File: config.mk
export PLATFORM = asap7
export DESIGN_NAME = aes_round_controller
export DESIGN_NICKNAME = d
export VERILOG_FILES = /design/src/rtl/aes_round_controller.sv
export SDC_FILE = /design/constraint.sdc
export NUM_CORES = 1
export LEC_CHECK = 0
export BUFFER_PORTS_ARGS = -buffer_cell BUFx2_ASAP7_75t_R
export CORE_MARGIN = 2
export CORE_UTILIZATION = 51
export CORNER = TC
export CTS_BUF_LIST = BUFx4_ASAP7_75t_R
export CTS_CLUSTER_DIAMETER = 50
export DETAILED_ROUTE_END_ITERATION = 16
export PLACE_DENSITY_LB_ADDON = 0.12
export SLEW_MARGIN = 15
export SYNTH_ARGS = -nofsm -noshare
export SYNTH_HDL_FRONTEND = slang
export SYNTH_SLANG_ARGS = --single-unit
File: constraint.sdc
# times in ps, capacitances in fF
create_clock -name clk -period 240 [get_ports clk]
set_input_delay 36 -clock clk [delete_from_list [all_inputs] [get_ports clk]]
set_output_delay 36 -clock clk [all_outputs]
set_load 1 [all_outputs]
File: src/rtl/aes_round_controller.sv
// Purpose : sequencing FSM for the AES-128 encryption datapath (key expansion, round steps, handoff).
// Latency : first INIT cycle to transformer_done = 1 + 4*(NUM_ROUNDS-1) + 3 cycles (40 at default).
// Backpr. : transformer_done is held in DONE until output_read; input_ready is ignored unless IDLE.
//
// Ports:
//   clk, rst_         clock and asynchronous active-low reset
//   input_ready       level, plaintext + key available        -> input_ack, key_start (1-cycle pulses)
//   key_done          level, round keys valid (KEYEXP only)
//   load_state        load plaintext into the state register (INIT)
//   round             current round-key index 0..NUM_ROUNDS
//   sub_en/shift_en/mix_en/ark_en   round transformer step enables, one per cycle
//   transformer_done  level, ciphertext valid; cleared after output_read in DONE
//   busy              high in every state except IDLE
module aes_round_controller #(
  parameter int NUM_ROUNDS = 10,
  parameter int ROUND_W    = 4
) (
  input  logic               clk,
  input  logic               rst_,
  input  logic               input_ready,
  output logic               input_ack,
  output logic               key_start,
  input  logic               key_done,
  output logic               load_state,
  output logic [ROUND_W-1:0] round,
  output logic               sub_en,
  output logic               shift_en,
  output logic               mix_en,
  output logic               ark_en,
  output logic               transformer_done,
  input  logic               output_read,
  output logic               busy
);

  localparam logic [ROUND_W-1:0] LAST_ROUND = ROUND_W'(NUM_ROUNDS);

  typedef enum logic [2:0] {
    IDLE, KEYEXP, INIT, SUB, SHIFT, MIX, ARK, DONE
  } state_t;

  state_t             state_q, state_d;
  logic [ROUND_W-1:0] round_d;
  logic               input_ack_d, key_start_d, load_state_d;
  logic               sub_en_d, shift_en_d, mix_en_d, ark_en_d;
  logic               done_d, busy_d;

  // State register; every output is a flop loaded from the decode of the
  // next state, so outputs always line up with the current state and no
  // input reaches an output without passing through a register.
  always_ff @(posedge clk or negedge rst_) begin
    if (!rst_) begin
      state_q          <= IDLE;
      round            <= '0;
      input_ack        <= 1'b0;
      key_start        <= 1'b0;
      load_state       <= 1'b0;
      sub_en           <= 1'b0;
      shift_en         <= 1'b0;
      mix_en           <= 1'b0;
      ark_en           <= 1'b0;
      transformer_done <= 1'b0;
      busy             <= 1'b0;
    end else begin
      state_q          <= state_d;
      round            <= round_d;
      input_ack        <= input_ack_d;
      key_start        <= key_start_d;
      load_state       <= load_state_d;
      sub_en           <= sub_en_d;
      shift_en         <= shift_en_d;
      mix_en           <= mix_en_d;
      ark_en           <= ark_en_d;
      transformer_done <= done_d;
      busy             <= busy_d;
    end
  end

  // Next-state and round-index logic.
  always_comb begin
    state_d = state_q;
    round_d = round;
    unique case (state_q)
      IDLE: begin
        if (input_ready) begin
          state_d = KEYEXP;
          round_d = '0;
        end
      end
      KEYEXP: if (key_done) state_d = INIT;
      INIT: begin
        state_d = SUB;
        round_d = ROUND_W'(1);
      end
      SUB:   state_d = SHIFT;
      // Final round has no MixColumns.
      SHIFT: state_d = (round == LAST_ROUND) ? ARK : MIX;
      MIX:   state_d = ARK;
      ARK: begin
        if (round < LAST_ROUND) begin
          state_d = SUB;
          round_d = round + ROUND_W'(1);
        end else begin
          state_d = DONE;
        end
      end
      DONE: begin
        // A simultaneous input_ready is not looked at here; it is
        // picked up from IDLE one cycle later.
        if (output_read) begin
          state_d = IDLE;
          round_d = '0;
        end
      end
      default: begin
        state_d = IDLE;
        round_d = '0;
      end
    endcase
  end

  // Output decode, registered above.
  always_comb begin
    input_ack_d  = (state_q == IDLE) && input_ready;
    key_start_d  = (state_q == IDLE) && input_ready;
    load_state_d = (state_d == INIT);
    sub_en_d     = (state_d == SUB);
    shift_en_d   = (state_d == SHIFT);
    mix_en_d     = (state_d == MIX);
    ark_en_d     = (state_d == INIT) || (state_d == ARK);
    done_d       = (state_d == DONE);
    busy_d       = (state_d != IDLE);
  end

endmodule

* Yosys cells after proc, flatten, opt, wreduce, memory -nomap -nowiden
Index checks and enable logic that the tools add are counted.
Widths: inputs -> output; s select.
** Word-level totals
- Register bits :: 15
- Output and inout port bits :: 13
- Logic and storage cells :: 45
** Cells by class
- Add/subtract/negate cells :: 1
- Magnitude comparators :: 1
- Equality and inequality tests :: 17
- Multiplexer cells :: 10
- Reduce and logical (&&, ||, !) cells :: 6
** Operator list (number)
- $eq 3x3->1 const B :: 8
- $pmux 3 s8 :: 1
- $pmux 4 s4 :: 1
- $eq 3x2->1 const B :: 4
- $mux 3 :: 4
- $mux 4 :: 3
- $ne 2x2->1 const B :: 3
- $add 4x1->4 const B :: 1
- $eq 4x4->1 const B :: 1
- $lt 4x4->1 const B :: 1
- $reduce_and 4->1 :: 1
- $reduce_bool 4->1 :: 1
- $eq 3x1->1 const B :: 1
- $logic_not 3->1 :: 1
- $reduce_bool 3->1 :: 1
- $mux 2 :: 1
- $logic_and 1x1->1 :: 1
- $logic_or 1x1->1 :: 1

* Logic depth before layout (Yosys ltp)
Gate-level depths: netlist of run 1.
- Depth after elaboration :: 5
- Mapped depth :: 6
- Mapped depth without buffers :: 4

* Worst setup path before layout of run 1
OpenSTA, ideal clock, no wires.
- Path type :: flip-flop to flip-flop
- Start point :: register round[1]
- End point :: register round[3]
- Setup time :: 27.6 ps
- Arrival time :: 220.0 ps
- Required time :: 212.4 ps
- Setup slack :: -7.5 ps
- Cell stages (with the launch flop) :: 7
- Path buffers :: 2
- Clock period less this slack :: 247.5 ps
- Cells stage by stage :: DFFASRHQNx1 -> BUFx6f -> AND2x2 -> OR5x1 -> OA211x2 -> BUFx6f -> AOI22x1
** On the way
- Cells in the longest elaborated chain, start to end :: 3
- Elaborated cells on any way between the ends :: 6
- Classes of those cells :: add/sub: 1; order compare: 1; eq/ne: 1; mux: 2; reduce/logical: 1
** Ends and longest elaborated chain
- from (decl) :: RTL line 25 : output logic [ROUND_W-1:0] round,
- from (signal assigned) :: RTL line 65 : round <= round_d;
- $add 4x1->4 or $lt 4x4->1 (tied branches) :: RTL line 101, 99
- $mux 4 or $ne 2x2->1 (tied branches)
- $pmux 4 s4 or $reduce_and 4->1 (tied branches)
Parallel ways exist; a longest one is shown, timed or not. The select of a mux whose other input is x is not followed.
A chain may end at the register's enable or synchronous reset.

* Worst setup path after layout of run 1
- Start point :: register state_q[0]
- End point :: register round[2]
** On the way
- Cells in the longest elaborated chain, start to end :: 3
- Elaborated cells on any way between the ends :: 10
- Classes of those cells :: eq/ne: 6; mux: 1; reduce/logical: 3
** Ends and longest elaborated chain
- from (decl) :: RTL line 41 : state_t state_q, state_d;
- from (signal assigned) :: RTL line 64 : state_q <= state_d;
- $eq 3x3->1 (tied with other cells) :: RTL line 82 : unique case (state_q)
- $reduce_bool 4->1 (no source line) or $ne 2x2->1 (tied branches)
- $reduce_and 4->1 (no source line)
Parallel ways exist; a longest one is shown, timed or not.

==> metrics, run 1 <==
run status finished clean; proportion of netlist area held by the largest area contributor 46.1%; wire length on M2 82 microns; Core ar. 22.3 sq um; number of standard cells after synthesis 87; clock skew after layout 2.51 ps; placer's final routability congestion estimate 0.539; most area-hungry cell type in the Yosys netlist DFFASRHQNx1; slew at the pin closest to its max-slew limit 64.3 ps; crit path DAT 262 ps; Initial Util 55.3%; CTS tree done; Cell Count, Final, Fillers Out 159; nets 131; Root Buffer BUFx4; count of maximum capacitance violations 0; leakage power figure 11.0 nW; worst hold margin 3.43 ps; antenna-violating nets left 0; post-DR vias/cell 5.31; period utilization 96.9%; kind of end point of the critical path flop; M4 Wirelength 32 microns; final design area excluding fillers 15.5 sq um; number of library cell types mapped by synthesis 27; Post-route DRC 0; proportion of synthesized chip area in sequential cells 46.1%; Area growth, synth to finish 25.4%; Power Dens Cells 24100 mW/mm^2; Final setup violation count 0; PortBufs 17; relative slew slack 79.9%; Filler Cell Count 125; most common cell after layout, fill and taps aside BUFx2; number of storage elements in the synthesis netlist 15; Vert. Die Dim 8.92 microns; proportion of layout cells with a drive suffix above 1 41.6%; Placed Instances 154; via count of the first global-routing pass 803; area of placed instances 15.0 sq um; Initial DRT Pass Iterations 3; antenna diode count 0; clock slew at reported path FFs 18 ps; Post-Place Worst Slack 8.89 ps; top_reg_cell synth DFFASRHQNx1; Period minus WS final 232 ps; upper clock frequency limit 4300 MHz; row cnt 17; cell types with the largest area share after synthesis DFFASRHQNx1, INVx1, OA21x2; register-to-register setup slack 8 ps; pin count of the biggest net entering global routing 16; wire length of the first global-routing pass 376 microns; post-synthesis cell area 12.3 sq um; IO Pins 18; data required time of the critical path 270 ps; setup repair after global routing missed its margin false; type of element launching the critical path flop; Hold/Removal Path Class in2async; Die Outline Area 79.5 sq um; routed length per instance 1.43 microns; number of buffers between clock root and the deepest sink 2; maximum level of the CTS H-tree 1; number of buffers created by CTS 3; Async S/R FF share, synth 100%; max-slew violation count 0; Yosys warning total 1; end-of-flow core utilization 69.3%; final critical-path setup slack 7.56 ps; number of cells on the worst reg-to-reg path 4; clock insertion delay at the later pin of the skew report 50 ps; clock sink count 15; Max rail drop VDD 0.0102 V; commonest cells after routing, fill and taps aside BUFx2, INVx1, DFFASRHQNx1, TIEHIx1, BUFx3; Critical Path Fanout Max 5; routed length on M3 103 microns; horizontal die dimension 8.92 microns; number of DRC violations after detailed-routing iteration 0 37; routed vias 845; total half-perimeter wirelength after legalization and detailed placement 194 microns; GRT Overall Usage 3.74%; global route total overflow 0; kind of critical path reg2reg; Setup Fix Bufs, Post-CTS 0; per-instance average area after synthesis 0.142 sq um; number of failing hold endpoints at the final stage 0; final wirelength 228 microns
state kept, by name, indices dropped and copies added, names as in the netlist:
name	cells
round	4
state_q	3
ark_en	1
busy	1
key_start	1
load_state	1
mix_en	1
shift_en	1
sub_en	1
transformer_done	1
critical path: stages (launching register included):
cell and delay (ps):
DFFASRHQNx1 78, INVx3 15, OR5x1 49, OA211x2 50, OAI22x1 19
power by group:
group	total (mW)	internal (mW)	switching (mW)
Combinational	0.196	0.101	0.0954
Sequential	0.124	0.0995	0.0247
Clock	0.0521	0.0298	0.0223
Total	0.373	0.230	0.142
worst paths after layout:
kind                                      start              endpoint
max reg2reg                state_q[0]$_DFF_PN0_  round[2]$_DFFE_PN0P_
min                                        rst_        busy$_DFF_PN0_
min in group clk                       key_done  load_state$_DFF_PN0_
min reg2reg                round[3]$_DFFE_PN0P_  round[3]$_DFFE_PN0P_
max                        state_q[0]$_DFF_PN0_  round[2]$_DFFE_PN0P_
max in group asynchronous                  rst_  round[1]$_DFFE_PN0P_
routing by layer:
layer | share of wire [%] | GRT usage, % | vias to the layer above
M1 | - | - | 337
M2 | 36 | 7.53 | 444
M6 | 0 | 0 | 0
M4 | 14 | 2.33 | 13
M3 | 45 | 6.85 | 51
M7 | 0 | 0 | -
M5 | 4.4 | 1.73 | 0
through the flow:
stage	TNS, ps	total power [mW]
finish	0	0.373
global route	0	0.387
global placement	0	0.320
detailed placement	0	0.322
CTS	0	0.374
floorplan	-12.4	0.288
final cells by class:
cell class | instances | area, sq um | area share (%)
inverter | 17 | 0.802 | 5.18
tap | 34 | 0.991 | 6.41
sequential | 15 | 5.69 | 36.8
clock buffer | 4 | 0.408 | 2.64
timing repair buffer | 27 | 2.10 | 13.6
tie | 15 | 0.656 | 4.24
multi-input combinational | 47 | 4.83 | 31.2
what timing repair did:
action | CTS | global route
hold endpoints to repair | 15 | 0
setup endpoints to repair | 0 | 0
gates resized for setup | 0 | 0
hold buffers | 1 | 0
kinds of logic (layout without fill, tap and decap cells):
| family | count (synthesis) | count (layout) | share of synthesized area, % |
|---|---|---|---|
| DFF | 15 | 15 | 46.1 |
| and+or+nand+nor | 30 | 30 | 23.0 |
| buffers and inverters | 24 | 48 | 14.4 |
| other | 1 | 15 | 0.355 |
| AOI/OAI and AO/OA | 17 | 17 | 16.1 |
cell usage after synthesis (2+ instances only):
cell,number
DFFASRHQNx1,15
INVx1,15
AND2x2,6
NOR2x1,6
OA21x2,6
AO21x1,4
NAND2x1,4
BUFx6f,3
OR2x2,3
OR3x1,3
BUFx8,2
INVx3,2
OAI21x1,2
OAI22x1,2
OR5x1,2
Note: power is estimated with default switching activity, not from simulation.
==> run 2, diff against run 1 <==
CORE_UTILIZATION = 45   (was 51)
==> run 2 against run 1 <==
  * Register-to-register slack improved by 7 ps
  * Wire length decreased by 5.7%
  * Sequential share of layout area increased by 0.070 points
  * Critical endpoint is now round[0]
  * Sequential power about the same
  * Design area decreased by 0.19%
  * Utilization decreased by 7.4 points
==> metrics, run 2 (synthesis gave the netlist of run 1 again) <==
horizontal die dimension 9.24 microns (+3.6%); Reg with most FFs round; Core ar. 24.9 sq um (+12%); antenna-violating nets left 0 (unchanged); post-DR vias/cell 5.32 (about the same); family with the most delay on the worst path flip-flops; upper clock frequency limit 4410 MHz (+2.6%); commonest cells after routing, fill and taps aside BUFx2, INVx1, DFFASRHQNx1, TIEHIx1, BUFx3; Flop pwr share 32.8% (-0.5 points); Filler Cell Count 133 (+6.4%); Initial DRT Pass Iterations 2 (-1); kind of critical path reg2out; Root Buffer BUFx4; number of failing hold endpoints at the final stage 0 (unchanged); clock sink count 15 (unchanged); leakage power figure 10.8 nW (-1.1%); kind of end point of the critical path primary output; Setup Fix Bufs, Post-CTS 0 (unchanged); placer's final routability congestion estimate 0.497 (-7.9%); clock slew at reported path FFs 18 ps (about the same); Critical Path Slowest Stage Cell DFFASRHQNx1; Die Outline Area 85.3 sq um (+7.3%); Sw Ratio 38.2% (about the same); proportion of layout cells with a drive suffix above 1 41.1% (-0.47 points); Hold/Removal Path Class in2async; largest registers round x4, state_q x3; end-of-flow core utilization 61.9% (-7.4 points); quantity of gates resized following cts 0 (unchanged); relative slew slack 76.4% (-3.5 points); Cell Count, Final, Fillers Out 160 (+0.63%); pin count of the biggest net entering global routing 16 (unchanged); Switch Pwr 0.141 mW (-1.1%); Slowest Stage Delay on Critical Path 89 ps (+11 ps); routed vias 851 (+0.71%); global route total overflow 0 (unchanged); Critical Path Fanout Max 7 (+2); Max rail drop VDD 0.00883 V (-13%); IO Pins 18 (unchanged); count of hold-fix buffers inserted at cts 1 (unchanged); clock skew after layout 1.80 ps (-0.707 ps); Placed Instances 155 (+0.65%); routed length per instance 1.34 microns (-6.3%); wire length of the first global-routing pass 359 microns (-4.5%); data required time of the critical path 204 ps (-66 ps); slew at the pin closest to its max-slew limit 75.5 ps (+11.2 ps); Post-route DRC 0 (unchanged); Buf+Inv Stages, Crit Path 2 (+1); setup repair after global routing missed its margin false; number of buffers between clock root and the deepest sink 2 (unchanged); count of maximum capacitance violations 0 (unchanged); Area growth, synth to finish 25.2%; clock share of power 14.1% (about the same); Storage cell area 5.69 sq um (unchanged); period utilization 94.4% (-2.5 points); most common cell after layout, fill and taps aside BUFx2; max-slew violation count 0 (unchanged); clock insertion delay at the later pin of the skew report 49 ps (about the same); number of flip-flops in the largest register 4 (unchanged); internal power summed over all cells 0.227 mW (-1.2%); type of element launching the critical path flop; Final setup violation count 0 (unchanged); crit path DAT 191 ps (-72 ps); area occupied by multi-input gates 4.83 sq um (unchanged); antenna diode count 0 (unchanged); number of buffers created by CTS 3 (unchanged); nets 130 (-0.76%); CTS tree done; final wirelength 215 microns (-5.7%); Power Dens Cells 23900 mW/mm^2 (-0.96%); run status finished clean; total half-perimeter wirelength after legalization and detailed placement 180 microns (-7.4%); power share of the combinational group 53.1% (+0.4 points); maximum level of the CTS H-tree 1 (unchanged); via count of the first global-routing pass 798 (-0.62%); Period minus WS final 227 ps (-5.90 ps); number of DRC violations after detailed-routing iteration 0 47 (+27%); GRT Overall Usage 3.24% (-0.50 points); Vert. Die Dim 9.24 microns (+3.6%); row cnt 18 (+1); PortBufs 17 (unchanged); Initial Util 49.5% (-5.8 points); cells traversed along the worst timing path INVx1 > BUFx2
## run 2: final cells by class
type	count	area share, %
Sequential cell	15	36.8
Multi-Input combinational cell	47	31.3
Timing Repair Buffer	26	13.0
Tap cell	36	6.80
Inverter	17	5.19
Tie cell	15	4.25
Clock buffer	4	2.64
## run 2: worst register-to-register path, stage delays in order, from the launching register on
cell and delay (ps):
DFFASRHQNx1 61, BUFx3 31, NAND2x1 18, AND5x1 53
OR3x1 28, OR3x1 19
## run 2: per-stage QoR
stage               power [mW]  area (sq um)  TNS [ps]  hold slack [ps]  setup WS (ps)
finish                   0.368          15.4         0             4.66           13.5
global route             0.383          15.4         0             5.10           6.08
CTS                      0.370          15.4         0             4.37           13.7
detailed placement       0.318          15.0         0             44.9           14.0
global placement         0.318          15.0         0             44.5           17.0
floorplan                0.288          12.9     -12.4             14.8          -4.65
## run 2: power by group through the flow
stage,sequential [mW],clock (mW),combinational [mW]
2_1_floorplan,0.116,0,0.172
3_3_place_gp,0.122,0,0.196
3_5_place_dp,0.122,0,0.196
4_1_cts,0.121,0.0528,0.197
5_1_grt,0.122,0.0549,0.206
6_report,0.121,0.0520,0.195
## run 2: metal layers
layer | vias to the layer above | GRT usage (%) | wire length, microns
M4 | 15 | 1.45 | 26
M3 | 57 | 5.63 | 95
M2 | 444 | 7.17 | 81
M7 | - | 0 | 0
M6 | 0 | 0 | 0
M5 | 0 | 1.71 | 11
M1 | 335 | - | -
## run 2: worst paths after layout
path,end,from,cells past startpoint,slack (ps)
setup / recovery,round[0],round[0]$_DFFE_PN0P_,2,13
hold / removal,busy$_DFF_PN0_,rst_,2,5
setup reg to reg,busy$_DFF_PN0_,round[1]$_DFFE_PN0P_,5,14
min in group clk,load_state$_DFF_PN0_,key_done,2,8
hold reg to reg,round[3]$_DFFE_PN0P_,round[3]$_DFFE_PN0P_,1,69
max in group asynchronous,round[1]$_DFFE_PN0P_,rst_,2,218
==> run 3, diff against run 2 <==
ABC_AREA = 1   (was default)
PLACE_DENSITY = 0.79   (was default)
PLACE_DENSITY_LB_ADDON = default   (was 0.12)
==> run 3 against run 2 <==
  * Die area up 1.5%
  * First-iteration DRC count decreased by 77%
  * Worst hold slack lost 0.82 ps
  * Utilization shrank 1.2 points
  * Power down 2.2%
  * Design area up 5.7%
  * Synthesized cell count increased by 10%
  * Non-clock buffer count down 3
  * Flip-flop and latch count did not move
  * Via count is 4.7% lower
==> metrics, run 3 <==
Initial Util 47.1% (-2.4 points); routed vias 811 (-4.7%); antenna diode count 0 (unchanged); PortBufs 17 (unchanged); GRT Overall Usage 3.13% (-0.11 points); upper clock frequency limit 4360 MHz (-1.3%); largest registers round x4, state_q x3; total half-perimeter wirelength after legalization and detailed placement 180 microns (unchanged); Setup Fix Bufs, Post-CTS 0 (unchanged); cell types with the largest area share after synthesis DFFASRHQNx1, OAI21x1, INVx1; Hold/Removal Path Class in2async; final wirelength 199 microns (-7.4%); family with the most delay on the worst path flip-flops; pin count of the biggest net entering global routing 16 (unchanged); Final setup violation count 0 (unchanged); top_reg_cell synth DFFASRHQNx1; Initial DRT Pass Iterations 2 (unchanged); via count of the first global-routing pass 791 (-0.88%); Yosys warning total 1 (unchanged); Root Buffer BUFx4; Filler Cell Count 156 (+17%); routed length per instance 1.15 microns (-14%); slew at the pin closest to its max-slew limit 63.5 ps (-12.1 ps); Max rail drop VDD 0.00967 V (+9.5%); leakage power figure 10.9 nW (+0.13%); Die Outline Area 86.5 sq um (+1.5%); cells traversed along the worst timing path INVx1 > BUFx2; kind of critical path reg2out; Power Dens Cells 22100 mW/mm^2 (-7.5%); proportion of layout cells with a drive suffix above 1 28.9% (-12 points); number of failing hold endpoints at the final stage 0 (unchanged); CTS tree done; data required time of the critical path 204 ps (about the same); number of flip-flops in the largest register 4 (unchanged); relative slew slack 80.2% (+3.8 points); wire length on M2 78 microns (-3.7%); Critical Path Slowest Stage Cell DFFASRHQNx1; setup repair after global routing missed its margin false; row cnt 19 (+1); max-slew violation count 0 (unchanged); commonest cells after routing, fill and taps aside INVx1, BUFx2, DFFASRHQNx1, TIEHIx1; proportion of netlist area held by the largest area contributor 44.9% (-1.2 points); clock skew after layout 2.13 ps (+0.329 ps); most area-hungry cell type in the Yosys netlist DFFASRHQNx1; count of hold-fix buffers inserted at cts 1 (unchanged); crit path DAT 193 ps (+3 ps); number of storage elements in the synthesis netlist 15 (unchanged); wire length of the first global-routing pass 355 microns (-1.1%); number of library cell types mapped by synthesis 21 (-22%); Core ar. 26.9 sq um (+7.8%); clock sink count 15 (unchanged); post-DR vias/cell 4.69 (-12%); per-instance average area after synthesis 0.132 sq um (-7.0%); Async S/R FF share, synth 100% (unchanged); most common cell after layout, fill and taps aside INVx1; type of element launching the critical path flop; antenna-violating nets left 0 (unchanged); most frequent cells after synthesis INVx1, DFFASRHQNx1, NAND2x1, OAI21x1, NOR2x1; nets 141 (+8.5%); number of buffers created by CTS 3 (unchanged); IO Pins 18 (unchanged); horizontal die dimension 9.30 microns (+0.74%); number of buffers between clock root and the deepest sink 2 (unchanged); overall power after layout 0.360 mW (-2.2%); Vert. Die Dim 9.30 microns (+0.74%); placer's final routability congestion estimate 0.467 (-6.0%); global route total overflow 0 (unchanged); number of DRC violations after detailed-routing iteration 0 11 (-77%); period utilization 95.6% (+1.2 points); dominant cell by count in the synthesized netlist INVx1; Period minus WS final 229 ps (+2.91 ps); M4 Wirelength 16 microns (-38%); routed length on M3 96 microns (+1.1%); number of standard cells after synthesis 96 (+10%); clock slew at reported path FFs 18 ps (about the same); Buf+Inv Stages, Crit Path 2 (unchanged); end-of-flow core utilization 60.7% (-1.2 points); proportion of synthesized chip area in sequential cells 44.9% (-1.2 points); count of maximum capacitance violations 0 (unchanged); post-synthesis cell area 12.7 sq um (+2.6%); Slowest Stage Delay on Critical Path 81 ps (-8 ps); setup total negative slack 0 ps (unchanged); maximum level of the CTS H-tree 1 (unchanged); worst hold margin 3.84 ps (-0.825 ps); clock insertion delay at the later pin of the skew report 49 ps (about the same); Area growth, synth to finish 28.9%; run status finished clean; Post-route DRC 0 (unchanged); quantity of gates resized following cts 0 (unchanged); Reg with most FFs round; Critical Path Fanout Max 5 (-2); kind of end point of the critical path primary output
[run 3: kinds of logic after synthesis]
group	after synthesis	synth area share (%)
flops	15	44.9
simple gates	33	27.3
buf+inv	28	10.9
compound gates	19	16.5
other cells	1	0.346
[run 3: per-stage QoR]
stage / instances / instance area, sq um / worst slack (ps)
floorplan: 110 / 13.3 / 2.92
global placement: 168 / 15.8 / 15.2
detailed placement: 168 / 15.8 / 12.0
CTS: 173 / 16.3 / 9.63
global route: 173 / 16.3 / 1.42
finish: 173 / 16.3 / 10.5
[run 3: final timing paths]
path	startpoint	end	slack, ps	cells after the start
worst max-delay path	round[2]$_DFFE_PN0P_	round[2]	11	2
worst min-delay path	rst_	sub_en$_DFF_PN0_	4	2
worst max register to register	state_q[2]$_DFF_PN0_	round[2]$_DFFE_PN0P_	11	7
worst min register to register	state_q[2]$_DFF_PN0_	shift_en$_DFF_PN0_	75	1
max in group asynchronous	rst_	round[0]$_DFFE_PN0P_	217	2
min in group clk	key_done	load_state$_DFF_PN0_	14	3
[run 3: per-layer routing]
| layer | up-vias | part of all wire [%] | track usage (%) |
|---|---|---|---|
| M1 | 345 | - | - |
| M2 | 422 | 39 | 6.66 |
| M3 | 31 | 48 | 5.88 |
| M4 | 13 | 8.0 | 1.62 |
| M5 | 0 | 4.0 | 1.17 |
| M6 | 0 | 0 | 0 |
| M7 | - | 0 | 0 |
[run 3: power breakdown]
part	switching, mW	internal (mW)
combinational	0.121	0.0844
clock	0.0216	0.0298
sequential	0.0119	0.0916
total	0.154	0.206
[run 3: layout make-up]
type / count / area, sq um / area share, %
Inverter: 26 / 1.17 / 7.15
Tie cell: 15 / 0.656 / 4.02
Clock buffer: 4 / 0.408 / 2.50
Multi-Input combinational cell: 52 / 5.54 / 34.0
Tap cell: 38 / 1.11 / 6.79
Timing Repair Buffer: 23 / 1.75 / 10.7
Sequential cell: 15 / 5.69 / 34.9
[run 3: worst register-to-register path, stage by stage, from the launching register on]
cell	delay [ps]
DFFASRHQNx1	69
BUFx3	31
NOR2x2	13
NAND2x1	17
OAI21x1	26
BUFx3	31
OAI21x1	13
OAI21x1	10
